===== src/rtl/axi4_lite_pkg.sv =====
// Shared AXI4-Lite definitions: response codes, field widths, channel indices
// into the per-channel register mask, and the skid buffer state encoding.
package axi4_lite_pkg;

    localparam int PROT_W = 3;
    localparam int RESP_W = 2;

    typedef enum logic [1:0] {
        OKAY   = 2'b00,
        EXOKAY = 2'b01,
        SLVERR = 2'b10,
        DECERR = 2'b11
    } resp_t;

    // Bit positions inside REG_MASK; bit set = channel is registered.
    localparam int CH_AW  = 0;
    localparam int CH_W   = 1;
    localparam int CH_B   = 2;
    localparam int CH_AR  = 3;
    localparam int CH_R   = 4;
    localparam int NUM_CH = 5;

    // Occupancy of one skid buffer: nothing held, output register only,
    // output register plus skid register.
    typedef enum logic [1:0] {
        SKID_EMPTY = 2'b00,
        SKID_ONE   = 2'b01,
        SKID_FULL  = 2'b10
    } skid_state_t;

endpackage


===== src/rtl/axi4_lite_skid_buffer.sv =====
// Two-entry skid buffer. Breaks the valid/data path and the ready path between
// its two sides while still moving one beat per cycle.
//
// Handshake: a beat moves on a side when its valid and ready are both high at
// a rising clock edge. A producer holds valid and data until that happens;
// in_ready and out_valid here are both flops, so no combinational path runs
// from out_ready to in_ready or from in_valid to out_valid.
module axi4_lite_skid_buffer
    import axi4_lite_pkg::*;
#(
    parameter int WIDTH = 8
) (
    input  logic             clk,
    input  logic             arst_n,
    input  logic             in_valid,
    output logic             in_ready,
    input  logic [WIDTH-1:0] in_data,
    output logic             out_valid,
    input  logic             out_ready,
    output logic [WIDTH-1:0] out_data,
    output skid_state_t      dbg_state
);

    skid_state_t      r_state;
    logic             r_in_ready;
    logic             r_out_valid;
    logic [WIDTH-1:0] r_out_data;
    logic [WIDTH-1:0] r_skid_data;

    logic w_push;
    logic w_pop;
    logic w_load_out_from_in;
    logic w_load_out_from_skid;
    logic w_load_skid;

    assign w_push = in_valid & r_in_ready;
    assign w_pop  = r_out_valid & out_ready;

    // The output register takes a fresh input beat when it is free or being
    // drained in the same cycle; in FULL it refills from the skid register.
    assign w_load_out_from_skid = (r_state == SKID_FULL) & w_pop;
    assign w_load_out_from_in   = w_push &
                                  ((r_state == SKID_EMPTY) |
                                   ((r_state == SKID_ONE) & w_pop));
    assign w_load_skid          = w_push & (r_state == SKID_ONE) & ~w_pop;

    // Occupancy FSM with registered in_ready/out_valid; reset empties the buffer
    // and holds in_ready low until the first edge after release.
    always_ff @(posedge clk or negedge arst_n) begin
        if (!arst_n) begin
            r_state     <= SKID_EMPTY;
            r_in_ready  <= 1'b0;
            r_out_valid <= 1'b0;
        end else begin
            case (r_state)
                SKID_EMPTY: begin
                    r_in_ready <= 1'b1;
                    if (w_push) begin
                        r_state     <= SKID_ONE;
                        r_out_valid <= 1'b1;
                    end
                end
                SKID_ONE: begin
                    if (w_push && !w_pop) begin
                        r_state    <= SKID_FULL;
                        r_in_ready <= 1'b0;
                    end else if (!w_push && w_pop) begin
                        r_state     <= SKID_EMPTY;
                        r_out_valid <= 1'b0;
                    end
                end
                SKID_FULL: begin
                    if (w_pop) begin
                        r_state    <= SKID_ONE;
                        r_in_ready <= 1'b1;
                    end
                end
                default: begin
                    r_state     <= SKID_EMPTY;
                    r_in_ready  <= 1'b0;
                    r_out_valid <= 1'b0;
                end
            endcase
        end
    end

    // Payload registers: no reset, loaded only when a beat moves in or shifts.
    always_ff @(posedge clk) begin
        if (w_load_out_from_skid) begin
            r_out_data <= r_skid_data;
        end else if (w_load_out_from_in) begin
            r_out_data <= in_data;
        end
        if (w_load_skid) begin
            r_skid_data <= in_data;
        end
    end

    assign in_ready  = r_in_ready;
    assign out_valid = r_out_valid;
    assign out_data  = r_out_data;
    assign dbg_state = r_state;

endmodule


===== src/rtl/axi4_lite_slave_reg_slice.sv =====
// AXI4-Lite register slice between a master-side port (s_*) and a slave DUT
// port (m_*). Each of the five channels is either a skid buffer or a plain
// wire, selected by REG_MASK bit order {R,AR,B,W,AW}.
module axi4_lite_slave_reg_slice
    import axi4_lite_pkg::*;
#(
    parameter int         ADDR_WIDTH = 32,
    parameter int         DATA_WIDTH = 32,
    parameter logic [4:0] REG_MASK   = 5'b11111
) (
    input  logic                    clk,
    input  logic                    arst_n,
    // Master-facing side
    input  logic [ADDR_WIDTH-1:0]   s_awaddr,
    input  logic [PROT_W-1:0]       s_awprot,
    input  logic                    s_awvalid,
    output logic                    s_awready,
    input  logic [DATA_WIDTH-1:0]   s_wdata,
    input  logic [DATA_WIDTH/8-1:0] s_wstrb,
    input  logic                    s_wvalid,
    output logic                    s_wready,
    output logic [RESP_W-1:0]       s_bresp,
    output logic                    s_bvalid,
    input  logic                    s_bready,
    input  logic [ADDR_WIDTH-1:0]   s_araddr,
    input  logic [PROT_W-1:0]       s_arprot,
    input  logic                    s_arvalid,
    output logic                    s_arready,
    output logic [DATA_WIDTH-1:0]   s_rdata,
    output logic [RESP_W-1:0]       s_rresp,
    output logic                    s_rvalid,
    input  logic                    s_rready,
    // DUT-facing side
    output logic [ADDR_WIDTH-1:0]   m_awaddr,
    output logic [PROT_W-1:0]       m_awprot,
    output logic                    m_awvalid,
    input  logic                    m_awready,
    output logic [DATA_WIDTH-1:0]   m_wdata,
    output logic [DATA_WIDTH/8-1:0] m_wstrb,
    output logic                    m_wvalid,
    input  logic                    m_wready,
    input  logic [RESP_W-1:0]       m_bresp,
    input  logic                    m_bvalid,
    output logic                    m_bready,
    output logic [ADDR_WIDTH-1:0]   m_araddr,
    output logic [PROT_W-1:0]       m_arprot,
    output logic                    m_arvalid,
    input  logic                    m_arready,
    input  logic [DATA_WIDTH-1:0]   m_rdata,
    input  logic [RESP_W-1:0]       m_rresp,
    input  logic                    m_rvalid,
    output logic                    m_rready,
    // Per-channel skid state, 2 bits each in CH_* order; bypass reads EMPTY
    output logic [2*NUM_CH-1:0]     o_dbg_state
);

    localparam int STRB_W = DATA_WIDTH / 8;
    localparam int AX_W   = ADDR_WIDTH + PROT_W;
    localparam int W_W    = DATA_WIDTH + STRB_W;
    localparam int B_W    = RESP_W;
    localparam int R_W    = DATA_WIDTH + RESP_W;

    // clk/arst_n have no load when every channel is bypassed.
    logic w_unused_ok;
    assign w_unused_ok = &{1'b0, clk, arst_n};

    generate
        // AW: master to DUT, payload {addr,prot}
        if (REG_MASK[CH_AW]) begin : g_aw_reg
            logic [AX_W-1:0] w_out;
            skid_state_t     w_state;
            axi4_lite_skid_buffer #(.WIDTH(AX_W)) u_skid (
                .clk       (clk),
                .arst_n    (arst_n),
                .in_valid  (s_awvalid),
                .in_ready  (s_awready),
                .in_data   ({s_awaddr, s_awprot}),
                .out_valid (m_awvalid),
                .out_ready (m_awready),
                .out_data  (w_out),
                .dbg_state (w_state)
            );
            assign {m_awaddr, m_awprot}         = w_out;
            assign o_dbg_state[2*CH_AW +: 2]    = w_state;
        end else begin : g_aw_byp
            assign m_awaddr                     = s_awaddr;
            assign m_awprot                     = s_awprot;
            assign m_awvalid                    = s_awvalid;
            assign s_awready                    = m_awready;
            assign o_dbg_state[2*CH_AW +: 2]    = SKID_EMPTY;
        end

        // W: master to DUT, payload {data,strb}
        if (REG_MASK[CH_W]) begin : g_w_reg
            logic [W_W-1:0] w_out;
            skid_state_t    w_state;
            axi4_lite_skid_buffer #(.WIDTH(W_W)) u_skid (
                .clk       (clk),
                .arst_n    (arst_n),
                .in_valid  (s_wvalid),
                .in_ready  (s_wready),
                .in_data   ({s_wdata, s_wstrb}),
                .out_valid (m_wvalid),
                .out_ready (m_wready),
                .out_data  (w_out),
                .dbg_state (w_state)
            );
            assign {m_wdata, m_wstrb}           = w_out;
            assign o_dbg_state[2*CH_W +: 2]     = w_state;
        end else begin : g_w_byp
            assign m_wdata                      = s_wdata;
            assign m_wstrb                      = s_wstrb;
            assign m_wvalid                     = s_wvalid;
            assign s_wready                     = m_wready;
            assign o_dbg_state[2*CH_W +: 2]     = SKID_EMPTY;
        end

        // B: DUT to master, payload {resp}
        if (REG_MASK[CH_B]) begin : g_b_reg
            logic [B_W-1:0] w_out;
            skid_state_t    w_state;
            axi4_lite_skid_buffer #(.WIDTH(B_W)) u_skid (
                .clk       (clk),
                .arst_n    (arst_n),
                .in_valid  (m_bvalid),
                .in_ready  (m_bready),
                .in_data   (m_bresp),
                .out_valid (s_bvalid),
                .out_ready (s_bready),
                .out_data  (w_out),
                .dbg_state (w_state)
            );
            assign s_bresp                      = w_out;
            assign o_dbg_state[2*CH_B +: 2]     = w_state;
        end else begin : g_b_byp
            assign s_bresp                      = m_bresp;
            assign s_bvalid                     = m_bvalid;
            assign m_bready                     = s_bready;
            assign o_dbg_state[2*CH_B +: 2]     = SKID_EMPTY;
        end

        // AR: master to DUT, payload {addr,prot}
        if (REG_MASK[CH_AR]) begin : g_ar_reg
            logic [AX_W-1:0] w_out;
            skid_state_t     w_state;
            axi4_lite_skid_buffer #(.WIDTH(AX_W)) u_skid (
                .clk       (clk),
                .arst_n    (arst_n),
                .in_valid  (s_arvalid),
                .in_ready  (s_arready),
                .in_data   ({s_araddr, s_arprot}),
                .out_valid (m_arvalid),
                .out_ready (m_arready),
                .out_data  (w_out),
                .dbg_state (w_state)
            );
            assign {m_araddr, m_arprot}         = w_out;
            assign o_dbg_state[2*CH_AR +: 2]    = w_state;
        end else begin : g_ar_byp
            assign m_araddr                     = s_araddr;
            assign m_arprot                     = s_arprot;
            assign m_arvalid                    = s_arvalid;
            assign s_arready                    = m_arready;
            assign o_dbg_state[2*CH_AR +: 2]    = SKID_EMPTY;
        end

        // R: DUT to master, payload {data,resp}
        if (REG_MASK[CH_R]) begin : g_r_reg
            logic [R_W-1:0] w_out;
            skid_state_t    w_state;
            axi4_lite_skid_buffer #(.WIDTH(R_W)) u_skid (
                .clk       (clk),
                .arst_n    (arst_n),
                .in_valid  (m_rvalid),
                .in_ready  (m_rready),
                .in_data   ({m_rdata, m_rresp}),
                .out_valid (s_rvalid),
                .out_ready (s_rready),
                .out_data  (w_out),
                .dbg_state (w_state)
            );
            assign {s_rdata, s_rresp}           = w_out;
            assign o_dbg_state[2*CH_R +: 2]     = w_state;
        end else begin : g_r_byp
            assign s_rdata                      = m_rdata;
            assign s_rresp                      = m_rresp;
            assign s_rvalid                     = m_rvalid;
            assign m_rready                     = s_rready;
            assign o_dbg_state[2*CH_R +: 2]     = SKID_EMPTY;
        end
    endgenerate

endmodule


===== config.mk =====
export PLATFORM = asap7
export DESIGN_NAME = axi4_lite_slave_reg_slice
export DESIGN_NICKNAME = d
export VERILOG_FILES = /design/src/rtl/axi4_lite_pkg.sv /design/src/rtl/axi4_lite_skid_buffer.sv /design/src/rtl/axi4_lite_slave_reg_slice.sv
export SDC_FILE = /design/constraint.sdc
export NUM_CORES = 1
export LEC_CHECK = 0
export ABC_CLOCK_PERIOD_IN_PS = 535
export BUFFER_PORTS_ARGS = -buffer_cell BUFx4_ASAP7_75t_R
export CAP_MARGIN = 20
export CORE_UTILIZATION = 35
export CORNER = BC
export DETAILED_ROUTE_END_ITERATION = 10
export GPL_TIMING_DRIVEN = 0
export REMOVE_ABC_BUFFERS = 1
export SLEW_MARGIN = 20
export SYNTH_ARGS = -nofsm -noshare
export SYNTH_HDL_FRONTEND = slang
export SYNTH_SLANG_ARGS = --single-unit

===== constraint.sdc =====
# times in ps, capacitances in fF
create_clock -name clk -period 535 [get_ports clk]
set_input_delay 80.25 -clock clk [delete_from_list [all_inputs] [get_ports clk]]
set_output_delay 80.25 -clock clk [all_outputs]
set_load 1 [all_outputs]

==> results of run 1 <==
[registers in the layout (all words and copies together) (netlist names), 2 cells and up]
signal / cells
g_ar_reg.u_skid.out_data: 35
g_b_reg.u_skid.dbg_state: 2
g_aw_reg.u_skid.r_skid_data: 35
g_b_reg.u_skid.out_data: 2
g_ar_reg.u_skid.r_skid_data: 35
g_r_reg.u_skid.r_skid_data: 34
g_aw_reg.u_skid.out_data: 35
g_ar_reg.u_skid.dbg_state: 2
g_aw_reg.u_skid.dbg_state: 2
g_b_reg.u_skid.r_skid_data: 2
g_w_reg.u_skid.out_data: 36
g_w_reg.u_skid.dbg_state: 2
g_w_reg.u_skid.r_skid_data: 36
g_r_reg.u_skid.dbg_state: 2
g_r_reg.u_skid.out_data: 34
[path summary, 6_finish.rpt]
path	end	cells after the start	startpoint	slack (ps)
setup / recovery	g_aw_reg.u_skid.r_skid_data[2]	4	g_aw_reg.u_skid.dbg_state[1]	76
hold / removal	g_r_reg.u_skid.out_valid	1	arst_n	19
setup reg to reg	g_aw_reg.u_skid.r_skid_data[2]	4	g_aw_reg.u_skid.dbg_state[1]	76
hold reg to reg	g_b_reg.u_skid.r_skid_data[0]	1	g_b_reg.u_skid.r_skid_data[0]	35
max in group asynchronous	g_ar_reg.u_skid.dbg_state[0]	1	arst_n	501
min in group clk	g_b_reg.u_skid.r_skid_data[0]	1	g_b_reg.u_skid.r_skid_data[0]	35
[metal layers]
layer  share of wire  global-route usage
M7                 0                   0
M6                 0                   0
M5             0.045             0.02649
M4              0.10             0.02770
M3              0.46              0.1763
M2              0.40              0.2191
[cell type report]
type | instances | area share
multi-input combinational | 944 | 0.3838
sequential | 304 | 0.3672
timing repair buffer | 321 | 0.1370
inverter | 314 | 0.05609
clock buffer | 28 | 0.02855
tap | 180 | 0.02132
tie | 20 | 0.003553
clock inverter | 4 | 0.002547
[cells by family after synthesis]
kind of cell / count (synthesis) / share of synthesized area
AOI/OAI and AO/OA: 583 / 0.2707
buffers and inverters: 496 / 0.1306
and+or+nand+nor: 357 / 0.1704
DFF: 304 / 0.4251
xor gates and xnor gates: 4 / 0.003017
other: 1 / 0.0002057
[cell usage after synthesis]
cell type | instances | area (um2)
OR4x2 | 1 | 0.1166
BUFx3 | 14 | 1.225
NAND2x1 | 2 | 0.1750
XNOR2x2 | 4 | 0.6415
BUFx4f | 3 | 0.3499
AO32x1 | 3 | 0.3499
OA21x2 | 146 | 14.90
INVx1 | 309 | 13.52
AO21x1 | 274 | 23.97
NAND3x2 | 1 | 0.2916
AOI21x1 | 2 | 0.2333
AND3x1 | 1 | 0.08748
AO21x2 | 30 | 3.062
AO22x1 | 4 | 0.5249
DFFASRHQNx1 | 20 | 7.582
AND4x1 | 36 | 3.674
INVx2 | 5 | 0.2916
OA22x2 | 1 | 0.1458
BUFx6f | 5 | 0.7290
OR4x1 | 5 | 0.5103
OR3x1 | 150 | 13.12
TIEHIx1 | 1 | 0.04374
OR5x1 | 1 | 0.1166
AOI22x1 | 1 | 0.1458
BUFx2 | 160 | 11.66
OR2x2 | 5 | 0.4374
AND5x1 | 140 | 16.33
DFFHQNx1 | 284 | 82.81
AND2x2 | 10 | 0.8748
NOR2x2 | 1 | 0.1458
OAI21x1 | 8 | 0.9331
NOR2x1 | 4 | 0.3499
OA211x2 | 114 | 13.30
[stage by stage]
step                setup slack (ps)  hold WS [ps]  power (mW)
CTS                            74.49         15.30       4.955
global placement               24.50         33.95       4.261
detailed placement             77.50         34.82       4.270
finish                         76.12         19.12       4.942
global route                   55.86         14.45       5.099
floorplan                      136.2         33.23       3.542
[critical path, cell delays in order (launching register included)]
cell and delay (ps):
DFFASRHQNx1 50, INVx1 80, OR3x1 122, NOR2x1 139, OA21x2 36
[report_power, final]
part	switching (mW)	internal (mW)
combinational	1.09	1.28
sequential	0.204	1.67
clock	0.325	0.369
==> summary.txt, run 1 <==
status: finished clean
hpwl dp: 3.339 mm
largest net degree at the start of global routing: 71
Clock Latency Late Sink: 67 ps
#FFs+latches synth: 304
Final Hold Viols: 0
DRC viols: 0
Placement Cell Area: 238.2 um2
Resize count post-CTS: 0
maxcap violations: 0
total grt overflow: 0
Layout area overhead: 15.77%
maximum vdd drop: 4.591 mV
DRT antenna net count: 0
max-slew violation count: 0
final setup TNS: 0 ps
sequential cell area: 90.40 um2
Worst-Margin Slew: 234.3 ps
minimum clock period: 458.9 ps
Crit. End Element: register
die width: 26.65 um
final wirelength: 5.664 mm
final core occ: 0.4123
share of layout cells above drive strength 1: 0.3483
first-pass GRT wire length: 8.524 mm
commonest non-fill, non-tap cell in the layout: BUFx4
row count: 90
mean post-synth cell area: 0.1219 um2
Root Buffer: BUFx8
sequential share of the synthesized area: 0.4251
CTS H-tree lvls: 1
Reg clk slew, reported paths: 15 ps
Yosys warning count: 1
critical path type: reg2reg
Critical Path Source Type: register
Starting Density: 0.3562
WL M4: 584 um
first drt pass iteration count: 4
chip height: 26.65 um
CP arrival: 516 ps
required time of the critical path: 592 ps
multi-input logic area: 94.48 um2
Layout fillers: 2902
DRT iter0 DRCs: 437
Post-CTS Setup Bufs: 0
Core Region: 597.1 um2
Tcrit/Tclk final: 0.8577
clock buffer depth: 3
die area: 710.1 um2
GP Congestion: 0.5667
fin nets: 2077
Hold WC Path Type: in2async
synthesized netlist cell count: 1745
# setup viols final: 0
CTS tree: done
Layout Cell Area excl Fill: 246.2 um2
skew final: 6.112 ps
Lkg Pwr: 143.6 nW
post-synthesis cell area: 212.6 um2
All-Layer GR Usage: 0.09187
port buffer count: 315
most frequent cells in the layout: BUFx4 (317), INVx1 (309), DFFHQNx1 (284)
placed cell count: 2081
Diodes inserted: 0
CTS Buf Count: 18
crit path max fanout: 40
M2 Routed Length: 2.243 mm
routed vias: 17145
Synth cell types: 33
Finished Layout Cells: 2115
DR WL M3: 2.582 mm
max frequency: 2179 MHz
TritonCTS Sinks: 304
RSZ-0062 raised after global routing: no
# IOs: 316
hold buffer count at cts: 0
pwr dens: 20070 nW/um2
relative slew slack: 0.2678
vias in the first global route: 15635
Routed wire per std cell: 2.678 um
vias per cell: 8.106
(Power assumes the default switching activity.)
==> run 2: changes to the inputs <==
--- a/config.mk
+++ b/config.mk
@@ -16,4 +16,6 @@
 export SLEW_MARGIN = 20
 export SYNTH_ARGS = -nofsm -noshare
 export SYNTH_HDL_FRONTEND = slang
+export SYNTH_HIERARCHICAL = 1
+export SYNTH_MINIMUM_KEEP_SIZE = 0
 export SYNTH_SLANG_ARGS = --single-unit
==> run 2 against run 1 <==
Against the previous run:
- wire length decreased by 0.76%
- first-iteration DRC count decreased by 7.3%
- sequential power decreased by 2%
- area after synthesis increased by 1.0%
- utilization decreased by 0.89 points
- register-to-register slack improved by 45 ps
- sequential share of layout area increased by 0.16 points
- clock-buffer cell count decreased by 2
- synthesized cell count increased by 1.0%
- global-route usage decreased by 0.19 points
- highest routed layer unchanged
==> summary.txt, run 2 <==
Post-synth top cells: AO21x1 (332), INVx1 (297), DFFHQNx1 (284) (was INVx1 (309), DFFHQNx1 (284), AO21x1 (274))
CP endpoint: g_aw_reg.u_skid/out_data[20] (was g_aw_reg.u_skid.r_skid_data[2])
max-slew violation count: 0 (unchanged)
ys flop type: DFFHQNx1 (unchanged)
Yosys warning count: 37 (was 1)
internal cell power: 3.160 mW (was 3.322 mW)
first-pass GRT wire length: 8.440 mm (was 8.524 mm)
Resize count post-CTS: 0 (unchanged)
TritonCTS Sinks: 304 (unchanged)
DR WL M3: 2.574 mm (was 2.582 mm)
sequential group share of total power: 0.386 (was 0.380)
multi-input logic area: 93.84 um2 (was 94.48 um2)
Routed wire per std cell: 2.641 um (was 2.678 um)
mean post-synth cell area: 0.1218 um2 (was 0.1219 um2)
maximum vdd drop: 3.823 mV (was 4.591 mV)
DRT iter0 DRCs: 405 (was 437)
final wirelength: 5.621 mm (was 5.664 mm)
relative slew slack: 0.2511 (was 0.2678)
skew final: 5.996 ps (was 6.112 ps)
Clock power frac: 0.139 (was 0.140)
share of the synthesized area in the top cell type: 0.3856 (was 0.3894)
area leader, netlist: DFFHQNx1 (unchanged)
Hold WC Path Type: in2async (unchanged)
fin nets: 2088 (was 2077)
pwr dens: 19450 nW/um2 (was 20070 nW/um2)
# setup viols final: 0 (unchanged)
first drt pass iteration count: 4 (unchanged)
Layout fillers: 3028 (was 2902)
hpwl dp: 3.311 mm (was 3.339 mm)
fraction of registers with async set or reset after synthesis: 0.06579 (unchanged)
Layout area overhead: 14.13% (was 15.77%)
chip height: 26.77 um (was 26.65 um)
Critical R2R Launch: g_aw_reg.u_skid/dbg_state[0] (was g_aw_reg.u_skid.dbg_state[1])
NetSw: 1.609 mW (was 1.619 mW)
hold buffer count at cts: 0 (unchanged)
row count: 91 (was 90)
synthesized netlist cell count: 1763 (was 1745)
vias per cell: 8.180 (was 8.106)
crit path max fanout: 41 (was 40)
post-synthesis cell area: 214.8 um2 (was 212.6 um2)
Core Region: 607.7 um2 (was 597.1 um2)
All-Layer GR Usage: 0.08996 (was 0.09187)
CTS Buf Count: 18 (unchanged)
vias in the first global route: 15878 (was 15635)
port buffer count: 315 (unchanged)
CP arrival: 471 ps (was 516 ps)
Starting Density: 0.3535 (was 0.3562)
Post-CTS Setup Bufs: 0 (unchanged)
Critical Path Source Type: register (unchanged)
final setup TNS: 0 ps (unchanged)
maxcap violations: 0 (unchanged)
die area: 716.7 um2 (was 710.1 um2)
die width: 26.77 um (was 26.65 um)
CTS tree: done (unchanged)
Synth cell types: 30 (was 33)
Crit. End Element: register (unchanged)
most frequent cells in the layout: AO21x1 (332), BUFx4 (315), INVx1 (297) (was BUFx4 (317), INVx1 (309), DFFHQNx1 (284))
Clock Latency Late Sink: 66 ps (was 67 ps)
CTS H-tree lvls: 1 (unchanged)
r2r setup slk: 121 ps (was 76 ps)
commonest non-fill, non-tap cell in the layout: AO21x1 (was BUFx4)
cell with the most instances after synthesis: AO21x1 (was INVx1)
Root Buffer: BUFx8 (unchanged)
minimum clock period: 413.8 ps (was 458.9 ps)
worst reg2reg endpoint: g_aw_reg.u_skid/out_data[20] (was g_aw_reg.u_skid.r_skid_data[2])
combinational share of power: 0.475 (was 0.480)
#FFs+latches synth: 304 (unchanged)
Worst Slack Setup Final: 121.2 ps (was 76.12 ps)
Tcrit/Tclk final: 0.7735 (was 0.8577)
share of layout cells above drive strength 1: 0.2693 (was 0.3483)
routed vias: 17407 (was 17145)
largest net degree at the start of global routing: 70 (was 71)
sequential share of the synthesized area: 0.4209 (was 0.4251)
required time of the critical path: 592 ps (about the same)
Diodes inserted: 0 (unchanged)
Place WS: 122.9 ps (was 77.50 ps)
max frequency: 2417 MHz (was 2179 MHz)
DRT antenna net count: 0 (unchanged)
Lkg Pwr: 144.7 nW (was 143.6 nW)
Placement Cell Area: 238.2 um2 (about the same)
GP Congestion: 0.5460 (was 0.5667)
sequential cell area: 90.40 um2 (unchanged)
Worst-Margin Slew: 239.7 ps (was 234.3 ps)
DRC viols: 0 (unchanged)
placed cell count: 2096 (was 2081)
# IOs: 316 (unchanged)
Register-to-Register Path Depth: 4 (unchanged)
Finished Layout Cells: 2128 (was 2115)
Synth area leaders: DFFHQNx1 (39%), AO21x1 (14%), AND5x1 (7.7%), AND4x1 (6.7%), INVx1 (6.0%) (was DFFHQNx1 (39%), AO21x1 (11%), AND5x1 (7.7%), OA21x2 (7.0%), INVx1 (6.4%))
clock buffer depth: 3 (unchanged)
Sw Share: 0.3374 (was 0.3276)
critical path type: reg2reg (unchanged)
M2 Routed Length: 2.209 mm (was 2.243 mm)
Crit. Startpoint: g_aw_reg.u_skid/dbg_state[0] (was g_aw_reg.u_skid.dbg_state[1])
RSZ-0062 raised after global routing: no (unchanged)
status: finished clean (unchanged)
total grt overflow: 0 (unchanged)
WL M4: 623 um (was 584 um)
Final Hold Viols: 0 (unchanged)
Layout Cell Area excl Fill: 245.1 um2 (was 246.2 um2)
Reg clk slew, reported paths: 14 ps (was 15 ps)
==> run 2: cell count changes in the layout (fill, tap and decap cells not counted), sizes merged, moves of 6 or more <==
cell,before,now
OA21,146,9
OAI21,8,2
AND3,1,148
NAND2,2,12
AO21,304,459
AND4,36,141
OR3,150,1
AND2,10,4
OA211,114,6
==> run 2: cell families (layout without fill, tap and decap cells) <==
kind of cell / after synthesis / count (layout) / share of synthesized area
AOI/OAI and AO/OA: 491 / 491 / 0.2133
buffers and inverters: 498 / 666 / 0.1415
DFF: 304 / 304 / 0.4209
other: 5 / 20 / 0.001018
and+or+nand+nor: 465 / 465 / 0.2233
==> run 2: layer usage <==
metal,vias up,track usage,share of wire
M1,6522,-,-
M2,9396,0.2146,0.39
M3,1272,0.1758,0.46
M4,217,0.02780,0.11
M5,0,0.02122,0.038
M6,0,0,0
M7,-,0,0
==> run 2: layout make-up <==
cell class,count,area share
tie cells,20,0.003569
clock inverters,6,0.002022
flip-flops and latches,304,0.3688
well taps,182,0.02165
inverters,314,0.05763
clock buffers,26,0.02635
repair buffers,320,0.1372
multi-input cells,956,0.3828
==> run 2: per-stage QoR <==
step | util | power, mW | hold slack [ps]
3_3_place_gp | 0.3894 | 4.118 | 44.05
4_1_cts | 0.4034 | 4.777 | 14.45
6_report | 0.4034 | 4.769 | 19.89
5_1_grt | 0.4034 | 4.915 | 16.56
3_5_place_dp | 0.3920 | 4.125 | 44.22
2_1_floorplan | - | 3.404 | 43.17
==> run 2: critical path: stages (launching register included) <==
cell and delay (ps):
DFFASRHQNx1 129, INVx4 17, OR4x1 107, NAND3x2 104, AO21x2 26
==> run 2: power groups by stage <==
stage               Sequential (mW)  Combinational (mW)  Clock (mW)
CTS                            1.84                2.27       0.670
finish                         1.84                2.27       0.663
floorplan                      1.84                1.56           0
global route                   1.86                2.36       0.695
global placement               1.87                2.25           0
detailed placement             1.87                2.25           0
==> run 2: worst min-delay path by stage <==
stage / startpoint / end / slack (ps) / depth (start not counted)
finish: arst_n / g_aw_reg.u_skid/dbg_state[1] / 20 / 1
global route: arst_n / g_r_reg.u_skid/in_ready / 17 / 1
CTS: arst_n / g_aw_reg.u_skid/dbg_state[0] / 14 / 1
detailed placement: g_r_reg.u_skid/r_skid_data[32] / g_r_reg.u_skid/r_skid_data[32] / 44 / 2
global placement: g_w_reg.u_skid/r_skid_data[33] / g_w_reg.u_skid/r_skid_data[33] / 44 / 2
floorplan: g_ar_reg.u_skid/r_skid_data[31] / g_ar_reg.u_skid/r_skid_data[31] / 43 / 2
==> run 3: changes to the inputs <==
--- a/config.mk
+++ b/config.mk
@@ -5,7 +5,8 @@
 export SDC_FILE = /design/constraint.sdc
 export NUM_CORES = 1
 export LEC_CHECK = 0
-export ABC_CLOCK_PERIOD_IN_PS = 535
+export ABC_AREA = 1
+export ABC_CLOCK_PERIOD_IN_PS = 370
 export BUFFER_PORTS_ARGS = -buffer_cell BUFx4_ASAP7_75t_R
 export CAP_MARGIN = 20
 export CORE_UTILIZATION = 35
==> constraint.sdc (replaced) <==
# times in ps, capacitances in fF
create_clock -name clk -period 370 [get_ports clk]
set_input_delay 55.5 -clock clk [delete_from_list [all_inputs] [get_ports clk]]
set_output_delay 55.5 -clock clk [all_outputs]
set_load 1 [all_outputs]
==> run 3 against run 2 <==
Against the previous run:
- combinational power increased by 66%
- critical path depth up 4
- utilization rose by 2.6 points
- maximum frequency is 26% higher
- design area up 23%
- clock skew is 1.4 ps higher
- die area rose by 14%
- critical endpoint is now g_r_reg.u_skid/out_data[17]
- highest routed layer unchanged
==> summary.txt, run 3 <==
status: finished clean (unchanged)
clock buffer depth: 3 (unchanged)
mean post-synth cell area: 0.1224 um2 (was 0.1218 um2)
Lkg Pwr: 187.0 nW (was 144.7 nW)
Final Hold Viols: 0 (unchanged)
fin nets: 2514 (was 2088)
CP arrival: 386 ps (was 471 ps)
routed vias: 16344 (was 17407)
Starting Density: 0.3527 (was 0.3535)
Synth cell types: 25 (was 30)
cell with the most instances after synthesis: NAND2x1 (was AO21x1)
total grt overflow: 0 (unchanged)
Finished Layout Cells: 2618 (was 2128)
Final Hold Slack: 4.627 ps (was 19.89 ps)
M2 Routed Length: 2.098 mm (was 2.209 mm)
GP Congestion: 0.5393 (was 0.5460)
Worst-Margin Slew: 207.3 ps (was 239.7 ps)
chip height: 28.59 um (was 26.77 um)
Post-synth top cells: NAND2x1 (614), INVx1 (299), DFFHQNx1 (284) (was AO21x1 (332), INVx1 (297), DFFHQNx1 (284))
Yosys warning count: 37 (unchanged)
synthesized netlist cell count: 2021 (was 1763)
Root Buffer: BUFx8 (unchanged)
Synth area leaders: DFFHQNx1 (33%), NAND2x1 (22%), NAND3x1 (9.3%), OAI21x1 (7.5%), AOI21x1 (6.9%) (was DFFHQNx1 (39%), AO21x1 (14%), AND5x1 (7.7%), AND4x1 (6.7%), INVx1 (6.0%))
multi-input logic area: 133.2 um2 (was 93.84 um2)
DRC viols: 0 (unchanged)
# setup viols final: 0 (unchanged)
Tcrit/Tclk final: 0.8867 (was 0.7735)
Clock Latency Late Sink: 71 ps (was 66 ps)
maxcap violations: 0 (unchanged)
Reg clk slew, reported paths: 16 ps (was 14 ps)
row count: 98 (was 91)
RSZ-0062 raised after global routing: no (unchanged)
vias in the first global route: 15800 (was 15878)
DR WL M3: 2.413 mm (was 2.574 mm)
max-slew violation count: 0 (unchanged)
Diodes inserted: 0 (unchanged)
post-synthesis cell area: 247.4 um2 (was 214.8 um2)
ys flop type: DFFHQNx1 (unchanged)
critical path type: reg2reg (unchanged)
skew final: 7.353 ps (was 5.996 ps)
TritonCTS Sinks: 304 (unchanged)
#FFs+latches synth: 304 (unchanged)
WL M4: 385 um (was 623 um)
DRT iter0 DRCs: 172 (was 405)
most frequent cells in the layout: NAND2x1 (606), BUFx4 (316), INVx1 (299) (was AO21x1 (332), BUFx4 (315), INVx1 (297))
port buffer count: 315 (unchanged)
relative slew slack: 0.3521 (was 0.2511)
share of the synthesized area in the top cell type: 0.3347 (was 0.3856)
DRT antenna net count: 0 (unchanged)
final wirelength: 5.111 mm (was 5.621 mm)
CTS H-tree lvls: 1 (unchanged)
Core Region: 701.6 um2 (was 607.7 um2)
sequential cell area: 90.40 um2 (unchanged)
commonest non-fill, non-tap cell in the layout: NAND2x1 (was AO21x1)
CTS Buf Count: 19 (was 18)
largest net degree at the start of global routing: 38 (was 70)
Overall Power: 7.455 mW (was 4.769 mW)
max frequency: 3048 MHz (was 2417 MHz)
CTS tree: done (unchanged)
die area: 817.2 um2 (was 716.7 um2)
crit path max fanout: 35 (was 41)
pwr dens: 24760 nW/um2 (was 19450 nW/um2)
Layout fillers: 3433 (was 3028)
Routed wire per std cell: 1.952 um (was 2.641 um)
Resize count post-CTS: 0 (unchanged)
maximum vdd drop: 8.221 mV (was 3.823 mV)
sequential share of the synthesized area: 0.3654 (was 0.4209)
placed cell count: 2525 (was 2096)
fraction of registers with async set or reset after synthesis: 0.06579 (unchanged)
first drt pass iteration count: 4 (unchanged)
area leader, netlist: DFFHQNx1 (unchanged)
share of layout cells above drive strength 1: 0.2150 (was 0.2693)
die width: 28.59 um (was 26.77 um)
Critical Path Source Type: register (unchanged)
required time of the critical path: 428 ps (was 592 ps)
Post-CTS Setup Bufs: 0 (unchanged)
All-Layer GR Usage: 0.07510 (was 0.08996)
minimum clock period: 328.1 ps (was 413.8 ps)
Crit. End Element: register (unchanged)
first-pass GRT wire length: 8.127 mm (was 8.440 mm)
vias per cell: 6.243 (was 8.180)
hpwl dp: 3.779 mm (was 3.311 mm)
Layout area overhead: 21.70% (was 14.13%)
final core occ: 0.4292 (was 0.4034)
Hold WC Path Type: in2reg (was in2async)
# IOs: 316 (unchanged)
## run 3: changes by cell type after synthesis, moves of 8 or more
cell     previous run  this run
NAND2x2             0         8
NOR2x1              0       174
AO21x1            332        10
AO21x2            127         0
OAI21x1             2       160
AND5x1            142         0
AND3x1            148         2
NAND3x1             0       144
AOI21x1             0       147
NAND2x1            12       614
BUFx3              50        29
AND4x1            141         0
BUFx2             107        68
BUFx6f             22        13
## run 3: layout make-up
type	count	share of cell area
Sequential cell	304	0.3002
Clock inverter	4	0.001985
Inverter	316	0.04770
Tap cell	246	0.02382
Clock buffer	29	0.02271
Tie cell	20	0.002905
Multi-Input combinational cell	1281	0.4422
Timing Repair Buffer	418	0.1584
## run 3: cell families after synthesis
kind of cell | synth area share
AO/OA/AOI/OAI | 0.1520
other | 0.0008840
flip-flops | 0.3654
AND/OR/NAND/NOR | 0.3834
buffers and inverters | 0.09836
## run 3: stage by stage
stage                     worst slack [ps]  setup TNS [ps]  instance area [um2]
after detailed placement             35.17               0                289.2
after floorplan                     -177.2          -26460                238.1
final                                41.94               0                301.1
after CTS                            36.02               0                300.9
after global placement              -280.0          -51434                277.4
after global routing                 27.35               0                301.1
## run 3: repair_timing
action                     CTS  global route
hold buffers                59             0
hold endpoints to repair    77             0
setup endpoints to repair    0             0
## run 3: routing by layer
metal  track usage  share of wire  vias to the layer above
M1               -              -                     6767
M2          0.1737           0.41                     8774
M4         0.02314          0.075                      195
M6               0              0                        0
M7               0              0                        -
M5         0.01896          0.042                        0
M3          0.1507           0.47                      608
## run 3: power breakdown
part	switching, mW	internal, mW
Sequential	0.356	2.36
Combinational	2.15	1.61
Clock	0.470	0.510
## run 3: final timing paths
check                           slack (ps)                            end  cells past startpoint                           from
worst min register to register          36  g_r_reg.u_skid/r_skid_data[7]                      1  g_r_reg.u_skid/r_skid_data[7]
worst min-delay path                     5  g_r_reg.u_skid/r_skid_data[1]                      3                     m_rresp[1]
worst max register to register          42    g_r_reg.u_skid/out_data[17]                      8    g_r_reg.u_skid/dbg_state[0]
min in group asynchronous                5       g_r_reg.u_skid/out_valid                      2                         arst_n
max in group asynchronous              324       g_w_reg.u_skid/out_valid                      3                         arst_n
worst max-delay path                    42    g_r_reg.u_skid/out_data[17]                      8    g_r_reg.u_skid/dbg_state[0]
## run 3: critical path, stage by stage (launching register included)
cell and delay [ps]:
DFFASRHQNx1 68, INVx3 16, NOR2x2 73, NAND2x1 21
AOI21x1 53, BUFx10 36, BUFx10 21, NAND2x1 9
NAND2x1 9
